[config.mk]
export PLATFORM = ihp-sg13g2
export DESIGN_NAME = reg_port_arbiter
export DESIGN_NICKNAME = d
export VERILOG_FILES = /design/src/rtl/reg_port_arbiter.sv
export SDC_FILE = /design/constraint.sdc
export NUM_CORES = 1
export LEC_CHECK = 0
export BUFFER_PORTS_ARGS = -buffer_cell sg13g2_buf_2
export CORE_MARGIN = 25
export CORE_UTILIZATION = 46
export CTS_BUF_LIST = sg13g2_buf_4 sg13g2_buf_8
export DETAILED_ROUTE_END_ITERATION = 16
export PLACE_DENSITY = 0.86
export SETUP_SLACK_MARGIN = 0.3
export SLEW_MARGIN = 20
export SYNTH_ARGS = -nofsm -noshare
export SYNTH_HDL_FRONTEND = slang
export SYNTH_SLANG_ARGS = --single-unit
[constraint.sdc]
create_clock -name s_axi_aclk -period 1 [get_ports s_axi_aclk]
set_input_delay 0.15 -clock s_axi_aclk [delete_from_list [all_inputs] [get_ports s_axi_aclk]]
set_output_delay 0.15 -clock s_axi_aclk [all_outputs]
set_load 0.01 [all_outputs]
[src/rtl/reg_port_arbiter.sv]
// Round-robin arbiter sharing one peripheral register port between two requesters.
// Serialises single-beat reads/writes and steers read data back to the owning requester.
module reg_port_arbiter #(
  parameter int ADDR_BITS  = 4,
  parameter int DATA_WIDTH = 32,
  parameter int RD_LATENCY = 1
) (
  input  logic                    s_axi_aclk,
  input  logic                    s_axi_aresetn,
  input  logic                    m0_req,
  input  logic                    m0_we,
  input  logic [ADDR_BITS-1:0]    m0_addr,
  input  logic [DATA_WIDTH-1:0]   m0_wdata,
  input  logic [DATA_WIDTH/8-1:0] m0_strb,
  output logic                    m0_gnt,
  output logic                    m0_rvalid,
  output logic [DATA_WIDTH-1:0]   m0_rdata,
  input  logic                    m1_req,
  input  logic                    m1_we,
  input  logic [ADDR_BITS-1:0]    m1_addr,
  input  logic [DATA_WIDTH-1:0]   m1_wdata,
  input  logic [DATA_WIDTH/8-1:0] m1_strb,
  output logic                    m1_gnt,
  output logic                    m1_rvalid,
  output logic [DATA_WIDTH-1:0]   m1_rdata,
  output logic [ADDR_BITS-1:0]    wr_addr,
  output logic [DATA_WIDTH-1:0]   wr_data,
  output logic [DATA_WIDTH/8-1:0] wr_strb,
  output logic                    wr_en,
  output logic [ADDR_BITS-1:0]    rd_addr,
  output logic                    rd_en,
  input  logic [DATA_WIDTH-1:0]   rd_data,
  output logic [1:0]              o_dbg_state
);

  // Handshake: a requester holds req and its fields stable until its one-cycle gnt;
  // gnt is the acceptance, and a req still high after the gnt cycle is a new request.
  // rvalid is a one-cycle pulse with no backpressure; rdata holds until the next read.

  typedef enum logic [1:0] {
    IDLE    = 2'd0,
    ISSUE   = 2'd1,
    WAIT_RD = 2'd2
  } state_t;

  state_t                  r_state;
  state_t                  w_next_state;
  logic                    r_owner;
  logic                    r_we;
  logic                    r_last;
  logic [2:0]              r_lat_cnt;
  logic [ADDR_BITS-1:0]    r_wr_addr;
  logic [DATA_WIDTH-1:0]   r_wr_data;
  logic [DATA_WIDTH/8-1:0] r_wr_strb;
  logic [ADDR_BITS-1:0]    r_rd_addr;
  logic [DATA_WIDTH-1:0]   r_rdata0;
  logic [DATA_WIDTH-1:0]   r_rdata1;
  logic [1:0]              r_rvalid;

  logic                    w_any_req;
  logic                    w_sel;
  logic                    w_take;
  logic                    w_rd_done;
  logic                    w_sel_we;
  logic [ADDR_BITS-1:0]    w_sel_addr;
  logic [DATA_WIDTH-1:0]   w_sel_wdata;
  logic [DATA_WIDTH/8-1:0] w_sel_strb;

  // On a tie the requester that did not win last time is chosen.
  assign w_any_req   = m0_req | m1_req;
  assign w_sel       = (m0_req & m1_req) ? ~r_last : m1_req;
  assign w_sel_we    = w_sel ? m1_we    : m0_we;
  assign w_sel_addr  = w_sel ? m1_addr  : m0_addr;
  assign w_sel_wdata = w_sel ? m1_wdata : m0_wdata;
  assign w_sel_strb  = w_sel ? m1_strb  : m0_strb;
  assign w_take      = (r_state == IDLE) && w_any_req;
  assign w_rd_done   = (r_state == WAIT_RD) && (r_lat_cnt == 3'(RD_LATENCY - 1));

  always_comb begin
    w_next_state = r_state;
    case (r_state)
      IDLE:    if (w_any_req) w_next_state = ISSUE;
      ISSUE:   w_next_state = r_we ? IDLE : WAIT_RD;
      WAIT_RD: if (w_rd_done) w_next_state = IDLE;
      default: w_next_state = IDLE;
    endcase
  end

  always_ff @(posedge s_axi_aclk or negedge s_axi_aresetn) begin
    if (!s_axi_aresetn) begin
      r_state   <= IDLE;
      r_owner   <= 1'b0;
      r_we      <= 1'b0;
      r_last    <= 1'b1;
      r_lat_cnt <= '0;
      r_wr_addr <= '0;
      r_wr_data <= '0;
      r_wr_strb <= '0;
      r_rd_addr <= '0;
      r_rdata0  <= '0;
      r_rdata1  <= '0;
      r_rvalid  <= '0;
    end else begin
      r_state  <= w_next_state;
      r_rvalid <= '0;
      // Bus fields are loaded only for their own direction so idle buses hold.
      if (w_take) begin
        r_owner <= w_sel;
        r_we    <= w_sel_we;
        r_last  <= w_sel;
        if (w_sel_we) begin
          r_wr_addr <= w_sel_addr;
          r_wr_data <= w_sel_wdata;
          r_wr_strb <= w_sel_strb;
        end else begin
          r_rd_addr <= w_sel_addr;
        end
      end
      if (r_state == ISSUE) begin
        r_lat_cnt <= '0;
      end else if (r_state == WAIT_RD) begin
        r_lat_cnt <= r_lat_cnt + 3'd1;
      end
      if (w_rd_done) begin
        r_rvalid[r_owner] <= 1'b1;
        if (r_owner) r_rdata1 <= rd_data;
        else         r_rdata0 <= rd_data;
      end
    end
  end

  assign m0_gnt      = (r_state == ISSUE) && !r_owner;
  assign m1_gnt      = (r_state == ISSUE) &&  r_owner;
  assign wr_en       = (r_state == ISSUE) &&  r_we;
  assign rd_en       = (r_state == ISSUE) && !r_we;
  assign wr_addr     = r_wr_addr;
  assign wr_data     = r_wr_data;
  assign wr_strb     = r_wr_strb;
  assign rd_addr     = r_rd_addr;
  assign m0_rvalid   = r_rvalid[0];
  assign m1_rvalid   = r_rvalid[1];
  assign m0_rdata    = r_rdata0;
  assign m1_rdata    = r_rdata1;
  assign o_dbg_state = r_state;

endmodule

==> results of run 1 <==
[cell usage in the layout (no fill, tap or decap), types with 2 or more instances in the layout]
master,netlist,routed
a221oi_1,41,41
a22oi_1,3,3
and2_1,3,2
buf_1,7,156
buf_16,3,16
buf_2,5,176
buf_4,10,7
buf_8,10,154
dfrbpq_1,118,38
dfrbpq_2,0,80
inv_1,87,94
inv_2,0,2
mux2_1,73,73
nand2_2,2,5
nand2b_1,3,2
nand2b_2,2,3
nand3_1,3,3
nand3b_1,2,2
nor2_1,7,2
nor2_2,0,5
nor2b_1,2,2
o21ai_1,84,84
[per-layer routing]
metal / track usage / routed length (µm) / vias up
Metal2: 0.2589 / 18320 / 2880
Metal3: 0.1707 / 15890 / 344
Metal4: 0.001136 / 2216 / 12
Metal5: 0 / 21 / -
Metal1: - / - / 2713
[state kept, by name (all words and copies together) (netlist names)]
name         flops
r_lat_cnt        3
wr_strb          4
r_last           1
r_owner          1
o_dbg_state      2
wr_addr          4
m1_rdata        32
wr_data         32
m0_rdata        32
r_we             1
r_rvalid         2
rd_addr          4
[stage by stage]
| step | cell area [µm²] | util | hold slack, ns | std cells | setup slack [ns] |
|---|---|---|---|---|---|
| 2_1_floorplan | 9941 | - | 0.2470 | 477 | -0.03347 |
| 3_3_place_gp | 12410 | 0.5901 | 0.3013 | 755 | -0.02562 |
| 3_5_place_dp | 12410 | 0.5901 | 0.3081 | 755 | -0.07613 |
| 4_1_cts | 15160 | 0.7211 | 0.01701 | 909 | -0.09091 |
| 5_1_grt | 16760 | 0.7968 | 0.008281 | 961 | -0.1845 |
| 6_report | 16760 | 0.7968 | 0.03031 | 961 | -0.1313 |
[what timing repair did]
item                                    4_1_cts  5_1_grt
endpoints found under the setup margin      232      233
pin swaps                                    11       41
setup buffers                                95       52
resized for setup                           102      142
[how the worst max path moves through the flow]
stage                         startpoint      endpoint  slack [ns]  cells after the start
after detailed placement  o_dbg_state[1]    wr_strb[3]       -0.08                      5
after CTS                 o_dbg_state[0]        m0_gnt       -0.09                      6
after global placement    o_dbg_state[0]  m1_rdata[11]       -0.03                      6
after global routing      o_dbg_state[0]   wr_data[10]       -0.18                      7
final                     o_dbg_state[0]  m0_rdata[15]       -0.13                      6
after floorplan           o_dbg_state[0]   m0_rdata[0]       -0.03                      7
[power groups by stage]
stage	logic [W]	registers [W]	clock network [W]
3_5_place_dp	0.00640	0.0104	0
4_1_cts	0.00865	0.0106	0.00534
6_report	0.0114	0.0111	0.00548
3_3_place_gp	0.00620	0.0103	0
2_1_floorplan	0.00313	0.0106	0
5_1_grt	0.0120	0.0112	0.00574
[cell type report]
type,count,area (µm²)
fillers,686,4273
inverters,87,482.6
multi-input cells,237,3104
clock inverters,10,54.43
clock buffers,49,1156
flip-flops and latches,118,5926
repair buffers,460,6033
[logic make-up after synthesis]
| logic type | count (synthesis) | share of synthesized area |
|---|---|---|
| muxes | 73 | 0.1333 |
| and+or+nand+nor | 33 | 0.03178 |
| AOI/OAI and AO/OA | 131 | 0.1436 |
| DFF | 118 | 0.5819 |
| buffers and inverters | 122 | 0.1094 |
[worst min-delay path, stage by stage]
cell      delay [ns]
buf_2           0.06
inv_1           0.03
a221oi_1        0.06
==> flow_summary.toml, run 1 <==
[sta]
tightest_slew_ns = 0.2553
drv_fanout = 1
fmax_ghz = 0.8839
rsz0062_at_grt = "yes"
setup_viol = 105
setup_ws_ns = -0.1313
setup-tns-final_ns = -6.813
slew_violations = 0
relSlewSlack = 0.8982
min_period_ns = 1.131
fin_skew_ns = 0.01325
hold_violations = 0
timing.final.crit_share = 1.131

[worst_setup_path]
crit-reg2reg-launch = "o_dbg_state[0]"
cp_slowest_cell = "dfrbpq_2"
worst-path-buf-inv = 2
worst-setup-path-type = "flip-flop to flip-flop"
crit_family = "simple AND/OR/NAND/NOR gates"
max_stage_delay_ns = 0.20
crit_path_start_kind = "flip-flop"
required_ns = 1.16
cp_cell_sequence = "nand2b_2 -> nor4_2 -> and2_2 -> buf_8 -> buf_16 -> mux2_1"
critPathCaptureType = "flip-flop"
r2r_slack_ns = -0.13
path_max_fanout = 8
arrival_ns = 1.30
rr_endpoint = "m0_rdata[15]"
ff2ff_path_depth = 6

[final_layout]
n_antenna_cell = 0
syn_to_final_growth_pct = 68.68
drive_gt1_frac = 0.4714
finalNetCount = 1071

[power_and_ir_drop]
powerDensity_mw_per_mm2 = 1668
p_int_w = 0.02041
seqPwrFrac = 0.397
clock_power_share = 0.196
power.switching_w = 0.007543
p_total_w = 0.02795
pwr-share-comb = 0.407
swShare = 0.2698
vdd_drop_max_mv = 19.35
leakage_nw = 492.6

[floorplan]
die_h_um = 197.0
die_w_um = 197.0
start_util = 0.4724
io_pins = 234
placeableCoreArea_mm2 = 0.02103
nWellTaps = 0
die_area_mm2 = 0.03879
row_count = 38

[clock_tree]
tritoncts = "built"
numCtsBuffers = 49
clockBufferDepth = 3
htreeDepth = 5
cts_root_buf = "buf_8"
cts.sinks = 118
cts_hold_buf = 0
clk_latency_ns = 0.30
clk_pin_slew_worst_paths_ns = 0.03

[route]
routed_wl_um = 36450
vias = 5949
route.detailed.drc = 0
dr.pass1.iters = 5
wl_per_cell_um = 37.93
vias_per_cell = 6.190
ant_nets = 0
drtIter0Drc = 622

[placement]
portBuffers = 233
place.gp.congestion = 0.6053
dpl.hpwl_um = 21210

[yosys]
ys_top_cells_by_count = "dfrbpq_1, inv_1, o21ai_1"
synthCells = 477
syn_area_mm2 = 0.009934
ys_ff_latch = 118
yosysSeqAreaShare = 0.5819
synth_top_area_share = 0.5819
synth.distinct_cells = 27
synth.area.top_cells = "dfrbpq_1, mux2_1, o21ai_1, a221oi_1, inv_1"
synth_top_area_cell = "dfrbpq_1"
synth.avg_cell_area_um2 = 20.83
synthFlopType = "dfrbpq_1"
yosysWarnings = 1
synth_fp_nets = 595
yosysMostFrequentCell = "dfrbpq_1"

[worst_hold_path]
min_to = "wr_data[12]"
worst_hold_path_type = "input port to flip-flop"
hold_path_depth = 3
hp-start = "m0_wdata[12]"

[job]
max-cap-violations = 0

[grt]
grt-ovfl-total = 0
grt_pass1_wl_um = 45060
grt_max_degree = 17
first_global_vias = 5592
antenna_found_initial = 0
track_usage = 0.1053

[outcome]
failed_checks = "fanout limit, setup timing"
outcome = "finished with violations"
No activity file was read; power rests on OpenSTA's default activity.
==> inputs of run 2 (changes only) <==
- CORE_MARGIN: 25 -> 22
- CORE_UTILIZATION: 46 -> 51
- PLACE_DENSITY: 0.86 -> 0.91
- clock period: 1 -> 1.3 ns (I/O delays scaled with it)
==> flow_summary.toml, run 2 (synthesis gave the netlist of run 1 again) <==
[outcome]
outcome = "finished with violations"
failed_checks = "fanout limit"

[floorplan]
die_w_um = 183.6
io_pins = 234
row_count = 36
die_area_mm2 = 0.03370
placeableCoreArea_mm2 = 0.01894
start_util = 0.5244
die_h_um = 183.6
nWellTaps = 0

[worst_setup_path]
critPathCaptureType = "flip-flop"
required_ns = 1.48
arrival_ns = 1.32
r2r_slack_ns = 0.16
crit_path_start_kind = "flip-flop"
rr_endpoint = "rd_addr[0]"
crit_end = "rd_addr[0]"
crit-reg2reg-launch = "r_last"
crit_start = "r_last"
worst-setup-path-type = "flip-flop to flip-flop"
ff2ff_path_depth = 5
path_max_fanout = 4

[route]
dr.pass1.iters = 5
vias = 5274
metal2_length_um = 15310
vias_per_cell = 6.205
drtIter0Drc = 398
routed-wl-metal3_um = 13150
metal4WireLength_um = 1719
ant_nets = 0
routed_wl_um = 30170
route.detailed.drc = 0
wl_per_cell_um = 35.50

[final_layout]
nFillCells = 703
final_common_cell = "buf_2"
drive_gt1_frac = 0.4353
finalNetCount = 960
layout_common_cells = "buf_2, dfrbpq_1, inv_1, o21ai_1, buf_8"
syn_to_final_growth_pct = 45.00
finalInstanceArea_mm2 = 0.01440
n_antenna_cell = 0

[clock_tree]
cts.sinks = 118
cts_root_buf = "buf_8"
clk_latency_ns = 0.30
numCtsBuffers = 49
htreeDepth = 5
tritoncts = "built"
cts_hold_buf = 0
clockBufferDepth = 3
clk_pin_slew_worst_paths_ns = 0.03

[grt]
antenna_found_initial = 0
first_global_vias = 5282
grt_pass1_wl_um = 41830
track_usage = 0.1128
grt-ovfl-total = 0
grt_max_degree = 17

[sta]
worst_hold_slack_ns = 0.07839
setup_ws_ns = 0.1633
tightest_slew_ns = 0.2660
relSlewSlack = 0.8939
fmax_ghz = 0.8797
min_period_ns = 1.137
rsz0062_at_grt = "yes"
setup-tns-final_ns = 0
hold_violations = 0
slew_violations = 0
setup_viol = 0
timing.final.crit_share = 0.8744
fin_skew_ns = 0.009963
drv_fanout = 1

[placement]
portBuffers = 233
dpl.hpwl_um = 20990
place.gp.congestion = 0.6366
dp_slack_ns = 0.08382
post_dp_cell_area_mm2 = 0.01203

[job]
max-cap-violations = 0

[power_and_ir_drop]
vdd_drop_max_mv = 30.04
leakage_nw = 441.2
powerDensity_mw_per_mm2 = 1251
p_total_w = 0.01802

[worst_hold_path]
worst_hold_path_type = "input port to flip-flop"
hold_path_depth = 3
-- run 2: layout make-up --
class	instances	area (µm²)	area share
Clock buffer	49	1156	0.08024
Clock inverter	10	54.43	0.003779
Sequential cell	118	5786	0.4017
Inverter	87	486.3	0.03376
Timing Repair Buffer	349	3821	0.2653
Multi-Input combinational cell	237	3101	0.2153
-- run 2: per-stage QoR --
step | std cells | utilization
after floorplan | 477 | -
after global placement | 741 | 0.6346
after detailed placement | 742 | 0.6350
after CTS | 834 | 0.7403
after global routing | 850 | 0.7604
final | 850 | 0.7604
-- run 2: how the worst min path moves through the flow --
stage,slack (ns),end,start
global route,0.05,wr_data[19],m0_wdata[19]
floorplan,0.28,r_owner,r_owner
global placement,0.31,wr_data[15],wr_data[15]
finish,0.08,wr_data[19],m0_wdata[19]
CTS,0.07,wr_data[10],m0_wdata[10]
detailed placement,0.31,m0_rdata[5],m0_rdata[5]
-- run 2: timing repair --
action,in CTS,in global routing
gates resized for setup,84,31
endpoints found under the setup margin,109,116
setup buffers,33,16
pin swaps,19,49
cloned,0,0
hold endpoints to repair,0,0
-- run 2: metal layers --
metal	vias to the layer above	global-route usage	share of wire
Metal1	2491	-	-
Metal4	0	0.004953	0.057
Metal5	-	0	0
Metal2	2502	0.2841	0.51
Metal3	281	0.1753	0.44
-- run 2: power by group --
part           internal [W]  switching [W]  total (W)
combinational       0.00301        0.00278    0.00579
clock               0.00277        0.00136    0.00414
sequential          0.00735       0.000743    0.00809
-- run 2: critical path, stage by stage, from the launching register on --
cell and delay, ns:
dfrbpq_2 0.18, nand2b_2 0.13, buf_1 0.09, a221oi_1 0.24
nand2_2 0.20, mux2_1 0.18
==> inputs of run 3 (changes only) <==
- ABC_AREA: default -> 1
- CORE_UTILIZATION: 51 -> 52
- PLACE_DENSITY: 0.91 -> 0.92
==> flow_summary.toml, run 3 <==
[yosys]
synth.avg_cell_area_um2 = 16.86
syn_area_mm2 = 0.01050
synthCells = 623
yosysMostFrequentCell = "nand2_1"
yosysSeqAreaShare = 0.5504
synth_top_area_share = 0.5504
ys_ff_latch = 118
synth.distinct_cells = 17
synthFlopType = "dfrbpq_1"
synth.area.top_cells = "dfrbpq_1, nand2_1, nand2_2, nand3_1, o21ai_1"
synth_fp_nets = 741
ys_top_cells_by_count = "nand2_1, dfrbpq_1, nand3_1"
yosysWarnings = 1
synth_top_area_cell = "dfrbpq_1"

[route]
route.detailed.drc = 0
ant_nets = 0
routed_wl_um = 29490
vias = 5529
drtIter0Drc = 318
vias_per_cell = 5.596
wl_per_cell_um = 29.85
dr.pass1.iters = 4

[outcome]
failed_checks = "fanout limit"
outcome = "finished with violations"

[grt]
antenna_found_initial = 0
grt-ovfl-total = 0
grt_pass1_wl_um = 39150
first_global_vias = 5447
track_usage = 0.1013
grt_max_degree = 17

[final_layout]
seqCellArea_mm2 = 0.005786
drive_gt1_frac = 0.4504
layout_common_cells = "buf_2, nand2_1, dfrbpq_1, nand3_1, nand2_2"
multi_input_area_mm2 = 0.003696
stdcell_count = 988
n_antenna_cell = 0
final_common_cell = "buf_2"
syn_to_final_growth_pct = 41.65
nFillCells = 741
finalInstanceArea_mm2 = 0.01488
finalNetCount = 1098

[sta]
setup-tns-final_ns = 0
tightest_slew_ns = 0.2459
fmax_ghz = 0.9397
fin_skew_ns = 0.007777
setup_viol = 0
slew_violations = 0
drv_fanout = 1
min_period_ns = 1.064
worst_hold_slack_ns = 0.09640
hold_violations = 0
rsz0062_at_grt = "yes"
timing.final.crit_share = 0.8186
relSlewSlack = 0.9019

[worst_setup_path]
max_stage_delay_ns = 0.18
critPathCaptureType = "flip-flop"
required_ns = 1.46
crit_family = "simple AND/OR/NAND/NOR gates"
cpMostUsedCell = "nand2_2"
rr_endpoint = "wr_data[14]"
r2r_slack_ns = 0.24
cp_slowest_cell = "dfrbpq_1"
cp_cell_sequence = "inv_2 -> nand2_2 -> nand2_2 -> nand2_2 -> nand2_2 -> buf_8 -> buf_8 -> nand3_1 -> nand2_2"
path_max_fanout = 7
ff2ff_path_depth = 9
worst-setup-path-type = "flip-flop to flip-flop"
crit-reg2reg-launch = "r_last"
worst-path-buf-inv = 3
crit_path_start_kind = "flip-flop"
arrival_ns = 1.23

[power_and_ir_drop]
swShare = 0.2745
clock_power_share = 0.241
powerDensity_mw_per_mm2 = 1148
leakage_nw = 471.9
vdd_drop_max_mv = 19.43
p_int_w = 0.01239
pwr-share-comb = 0.295
power.switching_w = 0.004687
seqPwrFrac = 0.464

[worst_hold_path]
hold_path_depth = 3
worst_hold_path_type = "input port to flip-flop"
min_to = "m1_rdata[15]"
hp-start = "rd_data[15]"

[clock_tree]
clk_pin_slew_worst_paths_ns = 0.02
clockBufferDepth = 3
cts_root_buf = "buf_8"
numCtsBuffers = 49
cts.sinks = 118
clk_latency_ns = 0.29
tritoncts = "built"
htreeDepth = 5
cts_hold_buf = 0

[floorplan]
placeableCoreArea_mm2 = 0.01980
io_pins = 234
row_count = 37
die_h_um = 186.1
die_w_um = 186.1
nWellTaps = 0
die_area_mm2 = 0.03464
start_util = 0.5304

[placement]
post_dp_cell_area_mm2 = 0.01251
dpl.hpwl_um = 20700
placed_cells = 903
portBuffers = 233
place.gp.congestion = 0.6281

[job]
max-cap-violations = 0
-- run 3: how the worst max path moves through the flow --
stage / from / slack, ns / depth (start not counted) / endpoint
after floorplan: o_dbg_state[0] / 0.36 / 8 / wr_data[10]
after global placement: m0_req / 0.20 / 8 / wr_strb[1]
after detailed placement: r_lat_cnt[0] / 0.14 / 7 / m1_rdata[3]
after CTS: r_lat_cnt[1] / 0.27 / 8 / m1_rdata[3]
after global routing: r_last / 0.16 / 9 / wr_data[14]
final: r_last / 0.24 / 9 / wr_data[14]
-- run 3: power groups by stage --
stage / Clock [W] / Sequential [W] / Combinational [W]
after detailed placement: 0 / 0.00787 / 0.00416
after global placement: 0 / 0.00782 / 0.00404
after global routing: 0.00433 / 0.00805 / 0.00542
after CTS: 0.00411 / 0.00788 / 0.00435
final: 0.00411 / 0.00793 / 0.00503
after floorplan: 0 / 0.00808 / 0.00209
-- run 3: worst register-to-register path: cells and delay by family (launching register included) --
| family | cells | stage delay (ns) |
|---|---|---|
| buffers and inverters | 3 | 0.24 |
| and+or+nand+nor | 6 | 0.51 |
| DFF | 1 | 0.18 |
-- run 3: kinds of logic (layout without fill, tap and decap cells) --
kind of cell / after synthesis / in the layout / share of synthesized area
simple gates: 348 / 348 / 0.2871
compound gates: 71 / 71 / 0.06132
buf+inv: 86 / 451 / 0.1012
flops: 118 / 118 / 0.5504
-- run 3: area by class of cell --
type / instances / area share
repair buffers: 352 / 0.2661
flip-flops and latches: 118 / 0.3889
clock inverters: 10 / 0.003659
multi-input cells: 419 / 0.2484
inverters: 40 / 0.01524
clock buffers: 49 / 0.07768
-- run 3: repair_timing --
action,in CTS,in global routing
endpoints found under the setup margin,111,113
gates resized for setup,44,89
pin swaps,8,32
gates cloned,0,0
setup buffers,10,16
-- run 3: routing by layer --
layer	global-route usage	wire, µm	vias to the layer above
Metal5	0	10	-
Metal4	0.001723	1022	2
Metal3	0.1765	13650	171
Metal2	0.2332	14810	2534
Metal1	-	-	2822
-- run 3: stage by stage --
step	worst slack, ns	utilization	power, W
finish	0.2358	0.7513	0.01708
global route	0.1615	0.7513	0.01780
CTS	0.2726	0.7045	0.01634
detailed placement	0.1387	0.6318	0.01203
global placement	0.1993	0.6314	0.01186
floorplan	0.3581	-	0.01016
